## src/rtl/nand_seq_pkg.sv

```systemverilog
// nand_seq_pkg: shared state encoding, ONFI opcodes and address-cycle limit for the NAND command sequencer.
package nand_seq_pkg;

    typedef enum logic [3:0] {
        S_IDLE, S_CMD1, S_ADDR, S_WDATA, S_CMD2, S_TWB, S_WAIT_RB, S_RDATA, S_DONE
    } state_t;

    localparam logic [7:0] OP_READ       = 8'h00;
    localparam logic [7:0] OP_READ_CONF  = 8'h30;
    localparam logic [7:0] OP_ERASE      = 8'h60;
    localparam logic [7:0] OP_STATUS     = 8'h70;
    localparam logic [7:0] OP_PROG       = 8'h80;
    localparam logic [7:0] OP_READ_ID    = 8'h90;
    localparam logic [7:0] OP_PROG_CONF  = 8'h10;
    localparam logic [7:0] OP_ERASE_CONF = 8'hD0;
    localparam logic [7:0] OP_RESET      = 8'hFF;

    localparam int MAX_ADDR_CYC = 5;

    function automatic logic [2:0] clamp_naddr(input logic [2:0] n);
        return (n > 3'(MAX_ADDR_CYC)) ? 3'(MAX_ADDR_CYC) : n;
    endfunction

endpackage

```

## src/rtl/nand_cmd_sequencer_strobe.sv

```systemverilog
// nand_strobe_gen: one strobe cycle, low for TWP_CYC then high for TWH_CYC clocks.
// A strobe begins in the same clock that start is seen while idle; start is ignored mid-strobe.
module nand_strobe_gen #(
    parameter int TWP_CYC = 2,
    parameter int TWH_CYC = 2
) (
    input  logic Clk,
    input  logic Rst_n,
    input  logic start,
    input  logic is_read,
    output logic strobe_n,
    output logic sample,
    output logic last,
    output logic busy
);

    localparam int TOT = TWP_CYC + TWH_CYC;
    localparam int CW  = $clog2(TOT);

    logic [CW-1:0] cnt, cur;
    logic          active;

    always_comb begin
        active   = start | busy;
        cur      = busy ? cnt : '0;
        strobe_n = !(active && cur < CW'(TWP_CYC));
        sample   = active && is_read && cur == CW'(TWP_CYC - 1);
        last     = active && cur == CW'(TOT - 1);
    end

    always_ff @(posedge Clk or negedge Rst_n) begin
        if (!Rst_n) begin
            busy <= 1'b0;
            cnt  <= '0;
        end else if (active) begin
            busy <= !last;
            cnt  <= last ? '0 : cur + CW'(1);
        end
    end

endmodule

```

## src/rtl/nand_cmd_sequencer.sv

```systemverilog
// nand_cmd_sequencer: ONFI async-mode host sequencer (cmd1, addr, wdata, cmd2, tWB, R/B# wait, rdata).
// Optional R/B# timeout when NAND_SEQ_RB_TIMEOUT_EN is defined (adds RB_TIMEOUT_CYC and rb_timeout).
module nand_cmd_sequencer
    import nand_seq_pkg::*;
#(
    parameter int DQ_BITS  = 8,
    parameter int TWP_CYC  = 2,
    parameter int TWH_CYC  = 2,
    parameter int TWB_CYC  = 8,
    parameter int NBYTES_W = 13
`ifdef NAND_SEQ_RB_TIMEOUT_EN
    , parameter int RB_TIMEOUT_CYC = 1 << 20
`endif
) (
    input  logic                Clk,
    input  logic                Rst_n,
    input  logic                req_valid,
    output logic                req_ready,
    input  logic [7:0]          req_cmd1,
    input  logic [39:0]         req_addr,
    input  logic [2:0]          req_naddr,
    input  logic                req_cmd2_en,
    input  logic [7:0]          req_cmd2,
    input  logic                req_wait_rb,
    input  logic                req_rd,
    input  logic [NBYTES_W-1:0] req_nbytes,
    input  logic [DQ_BITS-1:0]  wr_data,
    input  logic                wr_valid,
    output logic                wr_ready,
    output logic [DQ_BITS-1:0]  rd_data,
    output logic                rd_valid,
    output logic                done,
    output logic [DQ_BITS-1:0]  Dq_Out,
    output logic                Dq_Oe,
    input  logic [DQ_BITS-1:0]  Dq_In,
    output logic                Cle,
    output logic                Ale,
    output logic                Ce_n,
    output logic                Clk_We_n,
    output logic                Wr_Re_n,
    output logic                Wp_n,
    input  logic                Rb_n
`ifdef NAND_SEQ_RB_TIMEOUT_EN
    , output logic              rb_timeout
`endif
);

`ifdef NAND_SEQ_RB_TIMEOUT_EN
    localparam int TCW = $clog2(RB_TIMEOUT_CYC > TWB_CYC ? RB_TIMEOUT_CYC : TWB_CYC) + 1;
`else
    localparam int TCW = $clog2(TWB_CYC) + 1;
`endif

    state_t                state, nxt, s_ad, s_wd, s_c2, s_tw, s_rd;
    logic                  rdy, wp, rb_m, rb_s;
    logic [7:0]            cmd1_q, cmd2_q;
    logic [39:0]           addr_q;
    logic [2:0]            nad;
    logic                  cmd2_en_q, wait_q, rd_q;
    logic [NBYTES_W-1:0]   cnt;
    logic [DQ_BITS-1:0]    wq;
    logic [TCW-1:0]        tcnt;
    logic                  strobe_n, sample, last, sbusy, start, is_read, drive, tinc, to_hit, accept;

    nand_strobe_gen #(.TWP_CYC(TWP_CYC), .TWH_CYC(TWH_CYC)) u_strobe (
        .Clk(Clk), .Rst_n(Rst_n), .start(start), .is_read(is_read),
        .strobe_n(strobe_n), .sample(sample), .last(last), .busy(sbusy)
    );

    // Phase skipping: each s_* is the first enabled phase at or after that point.
    always_comb begin
        s_rd     = (rd_q && cnt != '0) ? S_RDATA : S_DONE;
        s_tw     = wait_q ? S_TWB : s_rd;
        s_c2     = cmd2_en_q ? S_CMD2 : s_tw;
        s_wd     = (!rd_q && cnt != '0) ? S_WDATA : s_c2;
        s_ad     = (nad != '0) ? S_ADDR : s_wd;
        accept   = state == S_IDLE && req_valid && rdy;
        is_read  = state == S_RDATA;
        drive    = state inside {S_CMD1, S_ADDR, S_WDATA, S_CMD2};
        wr_ready = state == S_WDATA && !sbusy;
        start    = (state inside {S_CMD1, S_ADDR, S_CMD2, S_RDATA}) || (wr_ready && wr_valid);
        tinc     = state == S_TWB;
        to_hit   = 1'b0;
`ifdef NAND_SEQ_RB_TIMEOUT_EN
        tinc     = tinc || state == S_WAIT_RB;
        to_hit   = state == S_WAIT_RB && !rb_s && tcnt == TCW'(RB_TIMEOUT_CYC - 1);
`endif
        nxt = state;
        case (state)
            S_IDLE:    nxt = accept ? S_CMD1 : S_IDLE;
            S_CMD1:    nxt = last ? s_ad : state;
            S_ADDR:    nxt = (last && nad == 3'd1) ? s_wd : state;
            S_WDATA:   nxt = (last && cnt == NBYTES_W'(1)) ? s_c2 : state;
            S_CMD2:    nxt = last ? s_tw : state;
            S_TWB:     nxt = (tcnt == TCW'(TWB_CYC - 1)) ? S_WAIT_RB : state;
            S_WAIT_RB: nxt = rb_s ? s_rd : (to_hit ? S_IDLE : state);
            S_RDATA:   nxt = (last && cnt == NBYTES_W'(1)) ? S_DONE : state;
            default:   nxt = S_IDLE;
        endcase
        Cle       = state inside {S_CMD1, S_CMD2};
        Ale       = state == S_ADDR;
        Dq_Oe     = drive;
        Dq_Out    = state == S_CMD1  ? DQ_BITS'(cmd1_q) :
                    state == S_ADDR  ? DQ_BITS'(addr_q[7:0]) :
                    state == S_CMD2  ? DQ_BITS'(cmd2_q) :
                    state == S_WDATA ? (sbusy ? wq : wr_data) : '0;
        Ce_n      = !(drive || is_read || nxt == S_RDATA);
        Clk_We_n  = is_read | strobe_n;
        Wr_Re_n   = !is_read | strobe_n;
        done      = state == S_DONE || to_hit;
        req_ready = rdy;
        Wp_n      = wp;
`ifdef NAND_SEQ_RB_TIMEOUT_EN
        rb_timeout = to_hit;
`endif
    end

    always_ff @(posedge Clk or negedge Rst_n) begin
        if (!Rst_n) begin
            state     <= S_IDLE;
            rdy       <= 1'b0;
            wp        <= 1'b0;
            rb_m      <= 1'b1;
            rb_s      <= 1'b1;
            cmd1_q    <= '0;
            cmd2_q    <= '0;
            addr_q    <= '0;
            nad       <= '0;
            cmd2_en_q <= 1'b0;
            wait_q    <= 1'b0;
            rd_q      <= 1'b0;
            cnt       <= '0;
            wq        <= '0;
            tcnt      <= '0;
            rd_data   <= '0;
            rd_valid  <= 1'b0;
        end else begin
            state    <= nxt;
            rdy      <= nxt == S_IDLE;
            rb_m     <= Rb_n;
            rb_s     <= rb_m;
            rd_valid <= sample;
            tcnt     <= (tinc && nxt == state) ? tcnt + TCW'(1) : '0;
            if (sample) rd_data <= Dq_In;
            if (wr_ready && wr_valid) wq <= wr_data;
            if (accept) begin
                wp        <= 1'b1;
                cmd1_q    <= req_cmd1;
                cmd2_q    <= req_cmd2;
                addr_q    <= req_addr;
                nad       <= clamp_naddr(req_naddr);
                cmd2_en_q <= req_cmd2_en;
                wait_q    <= req_wait_rb;
                rd_q      <= req_rd;
                cnt       <= req_nbytes;
            end
            if (state == S_ADDR && last) begin
                addr_q <= addr_q >> 8;
                nad    <= nad - 3'd1;
            end
            if ((state == S_WDATA || state == S_RDATA) && last) cnt <= cnt - NBYTES_W'(1);
        end
    end

endmodule
```

## config.mk

```make
export PLATFORM = asap7
export DESIGN_NAME = nand_cmd_sequencer
export DESIGN_NICKNAME = d
export VERILOG_FILES = /design/src/rtl/nand_seq_pkg.sv /design/src/rtl/nand_cmd_sequencer_strobe.sv /design/src/rtl/nand_cmd_sequencer.sv
export SDC_FILE = /design/constraint.sdc
export NUM_CORES = 1
export LEC_CHECK = 0
export BUFFER_PORTS_ARGS = -buffer_cell BUFx4_ASAP7_75t_R
export CAP_MARGIN = 30
export CORE_MARGIN = 1
export CORE_UTILIZATION = 45
export CORNER = TC
export CTS_BUF_LIST = BUFx16f_ASAP7_75t_R
export CTS_CLUSTER_DIAMETER = 15
export CTS_CLUSTER_SIZE = 12
export DETAILED_ROUTE_END_ITERATION = 10
export PLACE_DENSITY_LB_ADDON = 0.12
export SLEW_MARGIN = 25
export SYNTH_ARGS = -nofsm -noshare
export SYNTH_HDL_FRONTEND = slang
export SYNTH_SLANG_ARGS = --single-unit
```

## constraint.sdc

```tcl
# times in ps, capacitances in fF
create_clock -name Clk -period 940 [get_ports Clk]
set_input_delay 141 -clock Clk [delete_from_list [all_inputs] [get_ports Clk]]
set_output_delay 141 -clock Clk [all_outputs]
set_load 10 [all_outputs]
```

# --- After elaboration in Yosys (flattened, before gate mapping) ---
# Index checks and enable logic that the tools add are counted.
totals:
  reg_bits: 107
  output_inout_bits: 27
op_classes:
  add_sub_neg: 4
  n_lt_le_gt_ge: 2
  n_eq_ne: 15
  muxes: 29
  bitwise_logic: 3
  reduce_logical: 34
op_table:
  columns: ["op", "n"]
  rows:
  - ["$mux W40", 2]
  - ["$mux W4", 13]
  - ["$mux W8", 5]
  - ["$pmux W4 S8", 1]
  - ["$mux W13", 2]
  - ["$eq A4 B3 Y1 const B", 6]
  - ["$logic_and A1 B1 Y1", 15]
  - ["$eq A13 B1 Y1 const B", 1]
  - ["$reduce_bool A13 Y1", 1]
  - ["$sub A13 B1 Y13 const B", 1]
  - ["$mux W3", 3]
  - ["$eq A4 B2 Y1 const B", 2]
  - ["$logic_not A4 Y1", 2]
  - ["$reduce_bool A4 Y1", 2]
  - ["$logic_not A1 Y1", 6]
  - ["$reduce_bool A2 Y1", 3]
  - ["$add A4 B1 Y4 const B", 1]
  - ["$eq A4 B1 Y1 const B", 1]
  - ["$eq A4 B4 Y1", 1]
  - ["$eq A4 B4 Y1 const B", 1]
  - ["$logic_or A1 B1 Y1", 4]
  - ["$mux W2", 2]
  - ["$eq A3 B1 Y1 const B", 1]
  - ["$gt A3 B3 Y1 const B", 1]
  - ["8 further kinds", 10]

# --- Longest topological paths before layout ---
# Gate-level depths: netlist of run 1.
logic_depth:
  word_depth: 12
  ltp_mapped: 8
  ltp_nobuf: 7

# --- Cells and area by module ---
# Synthesis of run 1 repeated with hierarchy kept, for this count alone.
unflattened:
  hier_cells: 574
  area_unflattened_um2: 85.468
modules_own_cells:
  columns: ["module", "instances", "cells_each", "area_each_um2", "seq_area_each_um2"]
  rows:
  - ["nand_cmd_sequencer", 1, 554, 82.887, 39.424]
  - ["nand_strobe_gen", 1, 20, 2.581, 1.137]

# --- Worst setup path after synthesis of run 1 ---
# No wires, ideal clock.
synth_path:
  kind: "input to output"
  start: "input req_valid"
  end: "output Ce_n"
  arrival_time_ps: 312.6
  slack_ps: 486.4
  stages: 6
  n_path_buf: 0
  path_cell_list: "AND4x1 AOI221x1 OA211x2 AND4x1 OR2x2 OA21x2"
synth_via:
  elab_chain_len: 7
synth_rtl:
  columns: ["element", "line_no", "text"]
  rows:
  - ["start, declared", "nand_cmd_sequencer.sv:17", "input logic req_valid,"]
  - ["$logic_and A1 B1 Y1 (2 in series)", "nand_cmd_sequencer.sv:77", "accept = state == S_IDLE && req_valid && rdy;"]
  - ["$mux W1", "nand_cmd_sequencer.sv:90", "S_IDLE: nxt = accept ? S_CMD1 : S_IDLE;"]
  - ["$pmux W4 S8", "nand_cmd_sequencer.sv:89", "case (state)"]
  - ["$eq A4 B3 Y1", "nand_cmd_sequencer.sv:107", "Ce_n = !(drive || is_read || nxt == S_RDATA);"]
  - ["$logic_or A1 B1 Y1", "nand_cmd_sequencer.sv:107", null]
  - ["$logic_not A1 Y1", "nand_cmd_sequencer.sv:107", null]
  - ["end, declared", "nand_cmd_sequencer.sv:38", "output logic Ce_n,"]
# No other way between the ends.

# --- Worst setup path after layout of run 1 ---
layout_path:
  start: "register u_strobe.busy"
  end: "output Ce_n"
layout_via:
  elab_chain_len: 12
  elab_cells_between_ends: 19
  classes_between: "eq/ne (2); mux (7); bitwise (1); reduce/logical (9)"
layout_rtl:
  columns: ["element", "line_no", "text"]
  rows:
  - ["start, declared", "nand_cmd_sequencer_strobe.sv:14", "output logic busy"]
  - ["start signal, assigned", "nand_cmd_sequencer_strobe.sv:36", "busy <= !last;"]
  - ["$logic_not A1 Y1", "nand_cmd_sequencer.sv:80", "wr_ready = state == S_WDATA && !sbusy;"]
  - ["$logic_and A1 B1 Y1", "nand_cmd_sequencer.sv:80", null]
  - ["$logic_and A1 B1 Y1", "nand_cmd_sequencer.sv:81", "start = (state inside {S_CMD1, S_ADDR, S_CMD2, S_RDATA}) || (wr_ready && wr_valid);"]
  - ["$logic_or A1 B1 Y1", "nand_cmd_sequencer.sv:81", null]
  - ["$or A1 B1 Y1", "nand_cmd_sequencer_strobe.sv:24", "active = start | busy;"]
  - ["$logic_and A1 B1 Y1 *", "nand_cmd_sequencer_strobe.sv:28", "last = active && cur == CW'(TOT - 1);"]
  - ["$logic_and A1 B1 Y1 (on tied branches)", "nand_cmd_sequencer.sv:93, nand_cmd_sequencer.sv:97, nand_cmd_sequencer.sv:92", null]
  - ["$mux W4 (on tied branches)", "nand_cmd_sequencer.sv:97, nand_cmd_sequencer.sv:92, nand_cmd_sequencer.sv:93", null]
  - ["$pmux W4 S8 *", "nand_cmd_sequencer.sv:89", null]
  - ["$eq A4 B3 Y1 *", "nand_cmd_sequencer.sv:107", null]
  - ["$logic_or A1 B1 Y1 *", "nand_cmd_sequencer.sv:107", null]
  - ["$logic_not A1 Y1 *", "nand_cmd_sequencer.sv:107", null]
# Every way passes the cells marked *; elsewhere a longest branch is shown, timed or not.

==> flow_metrics.env, run 1 <==
export IMPL_outcome="completed"
export IMPL_ctsLongestPathBuffers=2
export IMPL_postCtsSetupRepairBufs=0
export IMPL_power_density_nw_per_um2=6640
export IMPL_reg2reg_slack_ps=429
export IMPL_cp_num_cells=8
export IMPL_endpoint="Ce_n"
export IMPL_cts_clk_slew_worst_paths_ps=15
export IMPL_grtUsageTotal=0.0894
export IMPL_synth_ff_type="DFFASRHQNx1_ASAP7_75t_R"
export IMPL_place_detailed_hpwl_mm=1.31
export IMPL_worst_setup_path_startpoint="u_strobe.busy"
export IMPL_max_vdd_ir_drop_uv=2030
export IMPL_initial_util=0.460
export IMPL_worstMarginPinSlew_ps=206
export IMPL_tritoncts_num_buffers=9
export IMPL_finalPower_uw=693
export IMPL_seq_area_frac_synth=0.496
export IMPL_vias_per_cell=7.14
export IMPL_skew_ps=4.17
export IMPL_die_height_um=15.5
export IMPL_synth_top_cell_area_share=0.496
export IMPL_drtAntennaViolNets=0
export IMPL_post_cts_resized_instances=0
export IMPL_gp_congestion=0.576
export IMPL_finalWorstSetupSlack_ps=271
export IMPL_post_route_min_period_ps=669
export IMPL_final_period_utilization=0.711
export IMPL_die_area_um2=240
export IMPL_cts_root_buffer="BUFx16f_ASAP7_75t_R"
export IMPL_synth_distinct_cells=40
export IMPL_cts_max_level=3
export IMPL_kind_of_end_point_of_the_critical_path="output port"
export IMPL_maxCapViolations=0
export IMPL_hold_viol=0
export IMPL_timing_hold_worst_class="flip-flop to flip-flop"
export IMPL_yosys_top_cells_area="DFFASRHQNx1_ASAP7_75t_R 50%, AO21x1_ASAP7_75t_R 10%, NOR2x1_ASAP7_75t_R 6.1%"
export IMPL_maximum_number_of_pins_on_one_net_before_global_route_repair=84
export IMPL_setup_worst_path_start_class="flip-flop"
export IMPL_worst_path_dominant_cell_family="simple AND/OR/NAND/NOR gates"
export IMPL_worstPathRequired_ps=799
export IMPL_netlist_top_cell_by_area="DFFASRHQNx1_ASAP7_75t_R"
export IMPL_synth_most_common_cell="DFFASRHQNx1_ASAP7_75t_R"
export IMPL_clock_tree_from_tritoncts="built"
export IMPL_global_route_wire_length_before_repair_mm=2.82
export IMPL_postSynthAreaPerCell_um2=0.147
export IMPL_final_layout_size_suffix_gt1_frac=0.260
export IMPL_r2r_end="addr_q[37]"
export IMPL_chipWidth_um=15.5
export IMPL_fillers=968
export IMPL_asyncSetResetFlopFracSynth=1.00
export IMPL_drt_pass1_iterations=5
export IMPL_timing_max_transition_violations_final=0
export IMPL_critPathBufInv=1
export IMPL_postLayoutCoreUtil=0.587
export IMPL_port_buffers=122
export IMPL_crit_fanout=29
export IMPL_setup_viol=0
export IMPL_num_io_pins=123
export IMPL_yosys_warnings=1
export IMPL_grt_overflow=0
export IMPL_setup_repair_after_global_routing_missed_its_margin="false"
export IMPL_synth_cell_area_um2=81.9
export IMPL_netlist_instances=558
export IMPL_leakage_nw=76.0
export IMPL_total_area_of_multi_input_combinational_cells_um2=34.8
export IMPL_remaining_drc_errors=0
export IMPL_cp_slowest_cell="DFFASRHQNx1_ASAP7_75t_R"
export IMPL_flow_area_growth_from_synthesis_pct=27.6
export IMPL_drtIter0Drc=175
export IMPL_drt_wl_total_mm=1.78
export IMPL_worstPathCellList="NOR3x2 > AND5x2 > AO21x1 > OA211x2 > AND4x1 > OR2x2 > OA21x2 > BUFx4"
export IMPL_critPathKind="flip-flop to output port"
export IMPL_cp_slowest_stage_delay_ps=140
export IMPL_worst_r2r_startpoint="state[2]"
export IMPL_clkLatencyLatePin_ps=50
export IMPL_yosys_reg_bits=107
export IMPL_cts_hold_fix_buffers=0
export IMPL_via_count=6216
export IMPL_nNetsFinal=863
export IMPL_post_drt_wl_per_cell_um=2.05
export IMPL_seq_area_um2=40.6
export IMPL_n_antenna_cell=0
export IMPL_core_area_um2=178
export IMPL_dp_slack_ps=324
export IMPL_crit_arrival_ps=528
export IMPL_cts_sinks=107
export IMPL_slew_headroom=0.355
export IMPL_placement_rows=49
export IMPL_sum_of_negative_setup_slack_ps=0
export IMPL_synth_top_cells_by_count="107 x DFFASRHQNx1_ASAP7_75t_R, 94 x AO21x1_ASAP7_75t_R, 81 x INVx1_ASAP7_75t_R, 57 x NOR2x1_ASAP7_75t_R, 36 x AO32x1_ASAP7_75t_R"
export IMPL_maxClockFrequency_ghz=1.50
export IMPL_number_of_global_route_vias_before_repair=5757
export IMPL_r2r_cells=7
-- power breakdown --
part           internal, mW  switching [mW]  leakage [nW]
clock network        0.0713          0.0587          5.66
logic                 0.143           0.181          53.0
registers             0.196          0.0435          17.3
-- area by class of cell --
type / instances / share of cell area
tie cells: 107 / 0.0448
inverters: 82 / 0.0345
repair buffers: 128 / 0.133
multi-input cells: 332 / 0.333
well taps: 98 / 0.0274
clock inverters: 7 / 0.0119
clock buffers: 9 / 0.0276
flip-flops and latches: 107 / 0.388
-- stage by stage --
stage / hold slack [ps] / instance area [um^2] / cells
floorplan: 46.6 / 86.5 / 664
global placement: 48.1 / 99.1 / 850
detailed placement: 48.0 / 99.7 / 852
CTS: 47.7 / 104 / 868
global route: 48.1 / 104 / 870
finish: 46.8 / 104 / 870
-- layout by cell type (no fill, tap or decap), types with 5 or more instances in the layout --
cell                     Yosys  layout
AO221x1_ASAP7_75t_R         14      14
AO32x1_ASAP7_75t_R          36      36
TIEHIx1_ASAP7_75t_R          1     107
AOI21x1_ASAP7_75t_R          8       8
AND4x1_ASAP7_75t_R          10      10
BUFx4_ASAP7_75t_R            0     122
OR2x2_ASAP7_75t_R            6       6
NOR2x1_ASAP7_75t_R          57      57
DFFASRHQNx1_ASAP7_75t_R    107     107
OA222x2_ASAP7_75t_R          8       8
AO21x1_ASAP7_75t_R          94      94
AND2x2_ASAP7_75t_R          15      15
AND3x1_ASAP7_75t_R          14      14
NAND2x1_ASAP7_75t_R         10      10
INVx1_ASAP7_75t_R           81      81
OAI21x1_ASAP7_75t_R          8       8
OA211x2_ASAP7_75t_R          5       5
OR3x1_ASAP7_75t_R           15      15
BUFx16f_ASAP7_75t_R          0      12
OA21x2_ASAP7_75t_R           5       5
-- worst min path at each step --
stage / from / endpoint / slack (ps) / depth (start not counted)
after detailed placement: rb_m / rb_s / 48 / 1
after global placement: rb_m / rb_s / 48 / 1
final: rb_m / rb_s / 47 / 1
after CTS: rb_m / rb_s / 48 / 1
after floorplan: rb_m / rb_s / 47 / 1
after global routing: rb_m / rb_s / 48 / 1
-- sequential cells by signal (all words and copies together) (netlist names) --
| signal | count |
|---|---|
| tcnt | 4 |
| state | 4 |
| nad | 3 |
| Wp_n | 1 |
| cmd2_q | 8 |
| cmd2_en_q | 1 |
| req_ready | 1 |
| rb_m | 1 |
| u_strobe.busy | 1 |
| cmd1_q | 8 |
| u_strobe.cnt | 2 |
| wq | 8 |
| wait_q | 1 |
| rd_valid | 1 |
| rb_s | 1 |
| rd_data | 8 |
| addr_q | 40 |
| rd_q | 1 |
| cnt | 13 |
-- routing by layer --
layer,wire length (um),global-route usage,up-vias
M1,-,-,2278
M2,668,0.216,3410
M3,841,0.167,438
M4,186,0.0255,90
M5,86,0.0339,0
M6,0,0,0
M7,0,0,-
-- logic make-up (layout without fill, tap and decap cells) --
group                     count (synthesis)  after routing  share of synthesized area
AOI/OAI and AO/OA                       189            189                      0.256
xor gates and xnor gates                  2              2                    0.00392
buffers and inverters                   118            226                     0.0791
DFF                                     107            107                      0.496
other                                     1            107                   0.000534
and+or+nand+nor                         141            141                      0.165
-- worst register-to-register path, delay by kind of cell, from the launching register on --
family	cells	stage delay [ps]
and+or+nand+nor	3	219
buffers and inverters	3	116
DFF	1	102
AOI/OAI and AO/OA	1	68
Power figures use the tool's default switching activity.
==> inputs of run 2 (changes only) <==
==> constraint.sdc (replaced) <==
# times in ps, capacitances in fF
create_clock -name Clk -period 608 [get_ports Clk]
set_input_delay 91.2 -clock Clk [delete_from_list [all_inputs] [get_ports Clk]]
set_output_delay 91.2 -clock Clk [all_outputs]
set_load 10 [all_outputs]
==> run 2 against run 1 <==
Effect of this change: flip-flop and latch count stayed put; clock power is 59% higher; worst setup slack worse by 200 ps; via count is 0.72% lower; critical path depth stayed put; non-clock buffer count is 1 lower; critical endpoint unchanged; largest cell class unchanged; critical path type unchanged.
==> flow_metrics.env, run 2 (synthesis gave the netlist of run 1 again) <==
export IMPL_critPathKind="flip-flop to output port"
export IMPL_cts_hold_fix_buffers=0
export IMPL_seq_area_um2=40.6
export IMPL_wirelength_m2_um=665
export IMPL_grt_use_m2=0.215
export IMPL_clkLatencyLatePin_ps=50
export IMPL_hold_start="rb_m"
export IMPL_tritoncts_num_buffers=9
export IMPL_grt_overflow=0
export IMPL_die_height_um=15.5
export IMPL_total_area_of_multi_input_combinational_cells_um2=34.8
export IMPL_port_buffers=122
export IMPL_core_area_um2=178
export IMPL_worstMarginPinSlew_ps=231
export IMPL_post_drt_wl_per_cell_um=2.07
export IMPL_layout_cells_most_common_list="122 x BUFx4_ASAP7_75t_R, 107 x DFFASRHQNx1_ASAP7_75t_R, 107 x TIEHIx1_ASAP7_75t_R"
export IMPL_n_antenna_cell=0
export IMPL_hold_viol=0
export IMPL_final_period_utilization=0.883
export IMPL_remaining_drc_errors=0
export IMPL_flow_area_growth_from_synthesis_pct=26.9
export IMPL_wl_m4_um=206
export IMPL_drtAntennaViolNets=0
export IMPL_timing_max_transition_violations_final=0
export IMPL_most_frequent_standard_cell_in_the_layout_excluding_fill_and_tap_cells="BUFx4_ASAP7_75t_R"
export IMPL_setup_repair_after_global_routing_missed_its_margin="false"
export IMPL_maximum_number_of_pins_on_one_net_before_global_route_repair=84
export IMPL_number_of_global_route_vias_before_repair=5816
export IMPL_use_m3=0.175
export IMPL_stdcell_area_um2=104
export IMPL_wl_m3_um=848
export IMPL_crit_path_frequent_cell="AND4x1_ASAP7_75t_R"
export IMPL_final_cells=869
export IMPL_final_layout_size_suffix_gt1_frac=0.259
export IMPL_setup_viol=0
export IMPL_crit_fanout=15
export IMPL_maxClockFrequency_ghz=1.86
export IMPL_drtIter0Drc=267
export IMPL_top_usage_layer="M2"
export IMPL_cts_root_buffer="BUFx16f_ASAP7_75t_R"
export IMPL_drt_pass1_iterations=4
export IMPL_reg2reg_slack_ps=108
export IMPL_maxCapViolations=0
export IMPL_cts_max_level=3
export IMPL_nNetsFinal=862
export IMPL_ctsLongestPathBuffers=2
export IMPL_r2r_cells=6
export IMPL_kind_of_end_point_of_the_critical_path="output port"
export IMPL_post_route_min_period_ps=537
export IMPL_num_io_pins=123
export IMPL_postCtsSetupRepairBufs=0
export IMPL_leakage_nw=74.4
export IMPL_chipWidth_um=15.5
export IMPL_setup_worst_path_start_class="flip-flop"
export IMPL_worstPathCellList="AND3x1 > AND4x1 > AOI221x1 > OA211x2 > AND4x1 > OR2x2 > OA21x2 > BUFx4"
export IMPL_critPathBufInv=1
export IMPL_power_density_nw_per_um2=10400
export IMPL_outcome="completed"
export IMPL_crit_arrival_ps=445
export IMPL_timing_hold_worst_class="flip-flop to flip-flop"
export IMPL_placedInstanceArea_um2=99.5
export IMPL_largest_register="addr_q"
export IMPL_flip_flop_count_of_the_largest_register_all_copies_and_words_added=40
export IMPL_skew_ps=4.56
export IMPL_cts_sinks=107
export IMPL_grt_util_m4=0.0373
export IMPL_vias_per_cell=7.10
export IMPL_worstPathRequired_ps=517
export IMPL_global_route_wire_length_before_repair_mm=2.89
export IMPL_grtUsageTotal=0.0928
export IMPL_max_vdd_ir_drop_uv=2720
export IMPL_drt_wl_total_mm=1.80
export IMPL_post_cts_resized_instances=0
export IMPL_cp_slowest_cell="DFFASRHQNx1_ASAP7_75t_R"
export IMPL_gp_congestion=0.577
export IMPL_r2r_end="addr_q[38]"
export IMPL_min_delay_worst_endpoint="rb_s"
export IMPL_cell_count_after_placement=853
export IMPL_worst_r2r_startpoint="state[2]"
export IMPL_via_count=6171
export IMPL_placement_rows=49
export IMPL_place_detailed_hpwl_mm=1.31
export IMPL_cts_clk_slew_worst_paths_ps=16
export IMPL_die_area_um2=240
export IMPL_clock_tree_from_tritoncts="built"
export IMPL_slew_headroom=0.279
export IMPL_sum_of_negative_setup_slack_ps=0
export IMPL_hold_path_cell_count=1
export IMPL_initial_util=0.460
export IMPL_fillers=958
export IMPL_worst_path_dominant_cell_family="simple AND/OR/NAND/NOR gates"
export IMPL_largest_registers="addr_q: 40 flops, cnt: 13 flops"
export IMPL_cp_slowest_stage_delay_ps=102
==> run 2: how the worst max path moves through the flow <==
stage | start | end | depth (start not counted) | slack, ps
global route | state[2] | Ce_n | 8 | 56
detailed placement | state[2] | Ce_n | 8 | 129
finish | state[2] | Ce_n | 8 | 71
CTS | state[2] | Ce_n | 8 | 73
floorplan | u_strobe.cnt[0] | Ce_n | 8 | 206
global placement | state[2] | Ce_n | 8 | 135
==> run 2: where the power goes <==
group | internal (mW) | leakage, nW | total, mW | switching [mW]
sequential | 0.302 | 17.3 | 0.364 | 0.0617
combinational | 0.221 | 51.2 | 0.506 | 0.285
clock | 0.112 | 5.84 | 0.207 | 0.0951
total | 0.635 | 74.4 | 1.08 | 0.442
==> run 2: final cells by class <==
| cell class | instances | share of cell area |
|---|---|---|
| Clock buffer | 9 | 0.0278 |
| Multi-Input combinational cell | 332 | 0.335 |
| Tap cell | 98 | 0.0275 |
| Sequential cell | 107 | 0.391 |
| Tie cell | 107 | 0.0451 |
| Inverter | 82 | 0.0347 |
| Clock inverter | 7 | 0.0142 |
| Timing Repair Buffer | 127 | 0.125 |
==> run 2: per-stage QoR <==
step / setup WS, ps / power, mW / hold WS [ps] / util
floorplan: 206 / 0.784 / 46.6 / -
CTS: 73.1 / 1.08 / 47.8 / 0.584
global route: 56.0 / 1.11 / 48.9 / 0.584
detailed placement: 129 / 0.871 / 48.0 / 0.559
finish: 71.3 / 1.08 / 47.5 / 0.584
global placement: 135 / 0.865 / 48.0 / 0.559
==> run 2: routing by layer <==
layer / part of all wire / up-vias
M7: 0 / -
M6: 0 / 0
M5: 0.047 / 0
M4: 0.11 / 80
M3: 0.47 / 429
M2: 0.37 / 3386
M1: - / 2276
==> inputs of run 3 (changes only) <==
--- a/config.mk
+++ b/config.mk
@@ -10,7 +10,6 @@
 export CORE_MARGIN = 1
 export CORE_UTILIZATION = 45
 export CORNER = TC
-export CTS_BUF_LIST = BUFx16f_ASAP7_75t_R
 export CTS_CLUSTER_DIAMETER = 15
 export CTS_CLUSTER_SIZE = 12
 export DETAILED_ROUTE_END_ITERATION = 10
==> run 3 against run 2 <==
Effect of this change: non-clock buffer count stayed put; worst hold slack worse by 23 ps; core utilization is 1.1 points lower; die area stayed put; clock power decreased by 42%; critical path depth did not move; worst setup slack got worse by 25 ps; combinational power about the same; count of clock-buffer cells in the layout unchanged; flip-flop and latch count stayed put; power shrank 8.3%; final cell count is the same; highest routed layer unchanged.
==> flow_metrics.env, run 3 (synthesis gave the netlist of run 1 again) <==
export IMPL_flow_area_growth_from_synthesis_pct=24.5
export IMPL_place_detailed_hpwl_mm=1.31
export IMPL_crit_arrival_ps=471
export IMPL_critPathKind="flip-flop to output port"
export IMPL_die_height_um=15.5
export IMPL_hold_viol=0
export IMPL_worst_r2r_startpoint="state[2]"
export IMPL_power_density_nw_per_um2=9700
export IMPL_outcome="completed"
export IMPL_worstMarginPinSlew_ps=266
export IMPL_timing_hold_worst_class="input pin to flip-flop"
export IMPL_largest_registers="addr_q: 40 flops, cnt: 13 flops"
export IMPL_placement_rows=49
export IMPL_reg2reg_slack_ps=93
export IMPL_drtIter0Drc=251
export IMPL_postCtsSetupRepairBufs=0
export IMPL_worst_hold_slack_ps=24.7
export IMPL_global_route_wire_length_before_repair_mm=2.89
export IMPL_layout_cells_most_common_list="131 x BUFx4_ASAP7_75t_R, 107 x DFFASRHQNx1_ASAP7_75t_R, 107 x TIEHIx1_ASAP7_75t_R"
export IMPL_remaining_drc_errors=0
export IMPL_nNetsFinal=862
export IMPL_max_vdd_ir_drop_uv=2980
export IMPL_chipWidth_um=15.5
export IMPL_vias_per_cell=7.16
export IMPL_post_route_min_period_ps=562
export IMPL_setup_viol=0
export IMPL_cts_clk_slew_worst_paths_ps=35
export IMPL_total_area_of_multi_input_combinational_cells_um2=34.8
export IMPL_crit_fanout=15
export IMPL_cts_sinks=107
export IMPL_die_area_um2=240
export IMPL_final_period_utilization=0.924
export IMPL_setup_repair_after_global_routing_missed_its_margin="false"
export IMPL_drt_pass1_iterations=4
export IMPL_port_buffers=122
export IMPL_grt_overflow=0
export IMPL_maximum_number_of_pins_on_one_net_before_global_route_repair=84
export IMPL_r2r_end="addr_q[38]"
export IMPL_postLayoutCoreUtil=0.573
export IMPL_n_antenna_cell=0
export IMPL_slew_headroom=0.169
export IMPL_timing_max_transition_violations_final=0
export IMPL_min_delay_worst_endpoint="rb_m"
export IMPL_cts_root_buffer="BUFx4_ASAP7_75t_R"
export IMPL_initial_util=0.460
export IMPL_num_io_pins=123
export IMPL_hold_start="Rb_n"
export IMPL_post_drt_wl_per_cell_um=2.07
export IMPL_ctsLongestPathBuffers=2
export IMPL_cts_hold_fix_buffers=0
export IMPL_core_area_um2=178
export IMPL_setup_worst_path_start_class="flip-flop"
export IMPL_grtUsageTotal=0.0921
export IMPL_gp_congestion=0.577
export IMPL_maxCapViolations=0
export IMPL_clock_tree_from_tritoncts="built"
export IMPL_kind_of_end_point_of_the_critical_path="output port"
export IMPL_worstPathRequired_ps=517
export IMPL_number_of_global_route_vias_before_repair=5793
export IMPL_clkLatencyLatePin_ps=72
export IMPL_largest_register="addr_q"
export IMPL_via_count=6225
export IMPL_tritoncts_num_buffers=9
export IMPL_drt_wl_total_mm=1.80
export IMPL_most_frequent_standard_cell_in_the_layout_excluding_fill_and_tap_cells="BUFx4_ASAP7_75t_R"
export IMPL_leakage_nw=70.8
export IMPL_sum_of_negative_setup_slack_ps=0
export IMPL_seq_area_um2=40.6
export IMPL_maxClockFrequency_ghz=1.78
export IMPL_final_layout_size_suffix_gt1_frac=0.259
export IMPL_flip_flop_count_of_the_largest_register_all_copies_and_words_added=40
export IMPL_post_cts_resized_instances=0
export IMPL_cts_max_level=3
export IMPL_skew_ps=6.60
export IMPL_hold_path_cell_count=1
export IMPL_drtAntennaViolNets=0
export IMPL_fillers=973
export IMPL_r2r_cells=6
-- run 3: report_power, final --
group	total (mW)	switching, mW	internal, mW
Clock	0.120	0.0829	0.0370
Sequential	0.361	0.0619	0.299
Combinational	0.507	0.285	0.221
Total	0.988	0.430	0.558
-- run 3: worst max path at each step --
stage | from | endpoint | slack [ps] | cells past startpoint
2_1_floorplan | u_strobe.cnt[0] | Ce_n | 206 | 8
3_5_place_dp | state[2] | Ce_n | 129 | 8
6_report | state[2] | Ce_n | 46 | 8
5_1_grt | state[2] | Ce_n | 27 | 8
3_3_place_gp | state[2] | Ce_n | 135 | 8
4_1_cts | state[2] | Ce_n | 46 | 8
-- run 3: per-stage QoR --
stage	setup slack, ps	cell area [um^2]	cells	total power [mW]
6_report	46.3	102	869	0.988
5_1_grt	27.2	102	869	1.02
4_1_cts	46.1	102	869	0.988
3_5_place_dp	129	99.5	853	0.871
3_3_place_gp	135	99.5	853	0.865
2_1_floorplan	206	86.5	664	0.784
-- run 3: final cells by class --
cell class	count	area share
Tie cell	107	0.0459
Timing Repair Buffer	127	0.128
Clock inverter	7	0.0145
Multi-Input combinational cell	332	0.341
Sequential cell	107	0.398
Inverter	82	0.0354
Tap cell	98	0.0281
Clock buffer	9	0.00902
-- run 3: worst max-delay path, cell delays in order, from the launching register on --
cell and delay [ps]:
DFFASRHQNx1_ASAP7_75t_R 108, AND3x1_ASAP7_75t_R 77, AND4x1_ASAP7_75t_R 48, AOI221x1_ASAP7_75t_R 16, OA211x2_ASAP7_75t_R 44, AND4x1_ASAP7_75t_R 23
OR2x2_ASAP7_75t_R 25, OA21x2_ASAP7_75t_R 23, BUFx4_ASAP7_75t_R 35
-- run 3: per-layer routing --
metal	vias to the layer above	GRT usage	routed length (um)
M4	72	0.0357	211
M3	453	0.174	844
M5	0	0.0290	81
M2	3424	0.216	658
M6	0	0	0
M7	-	0	0
M1	2276	-	-
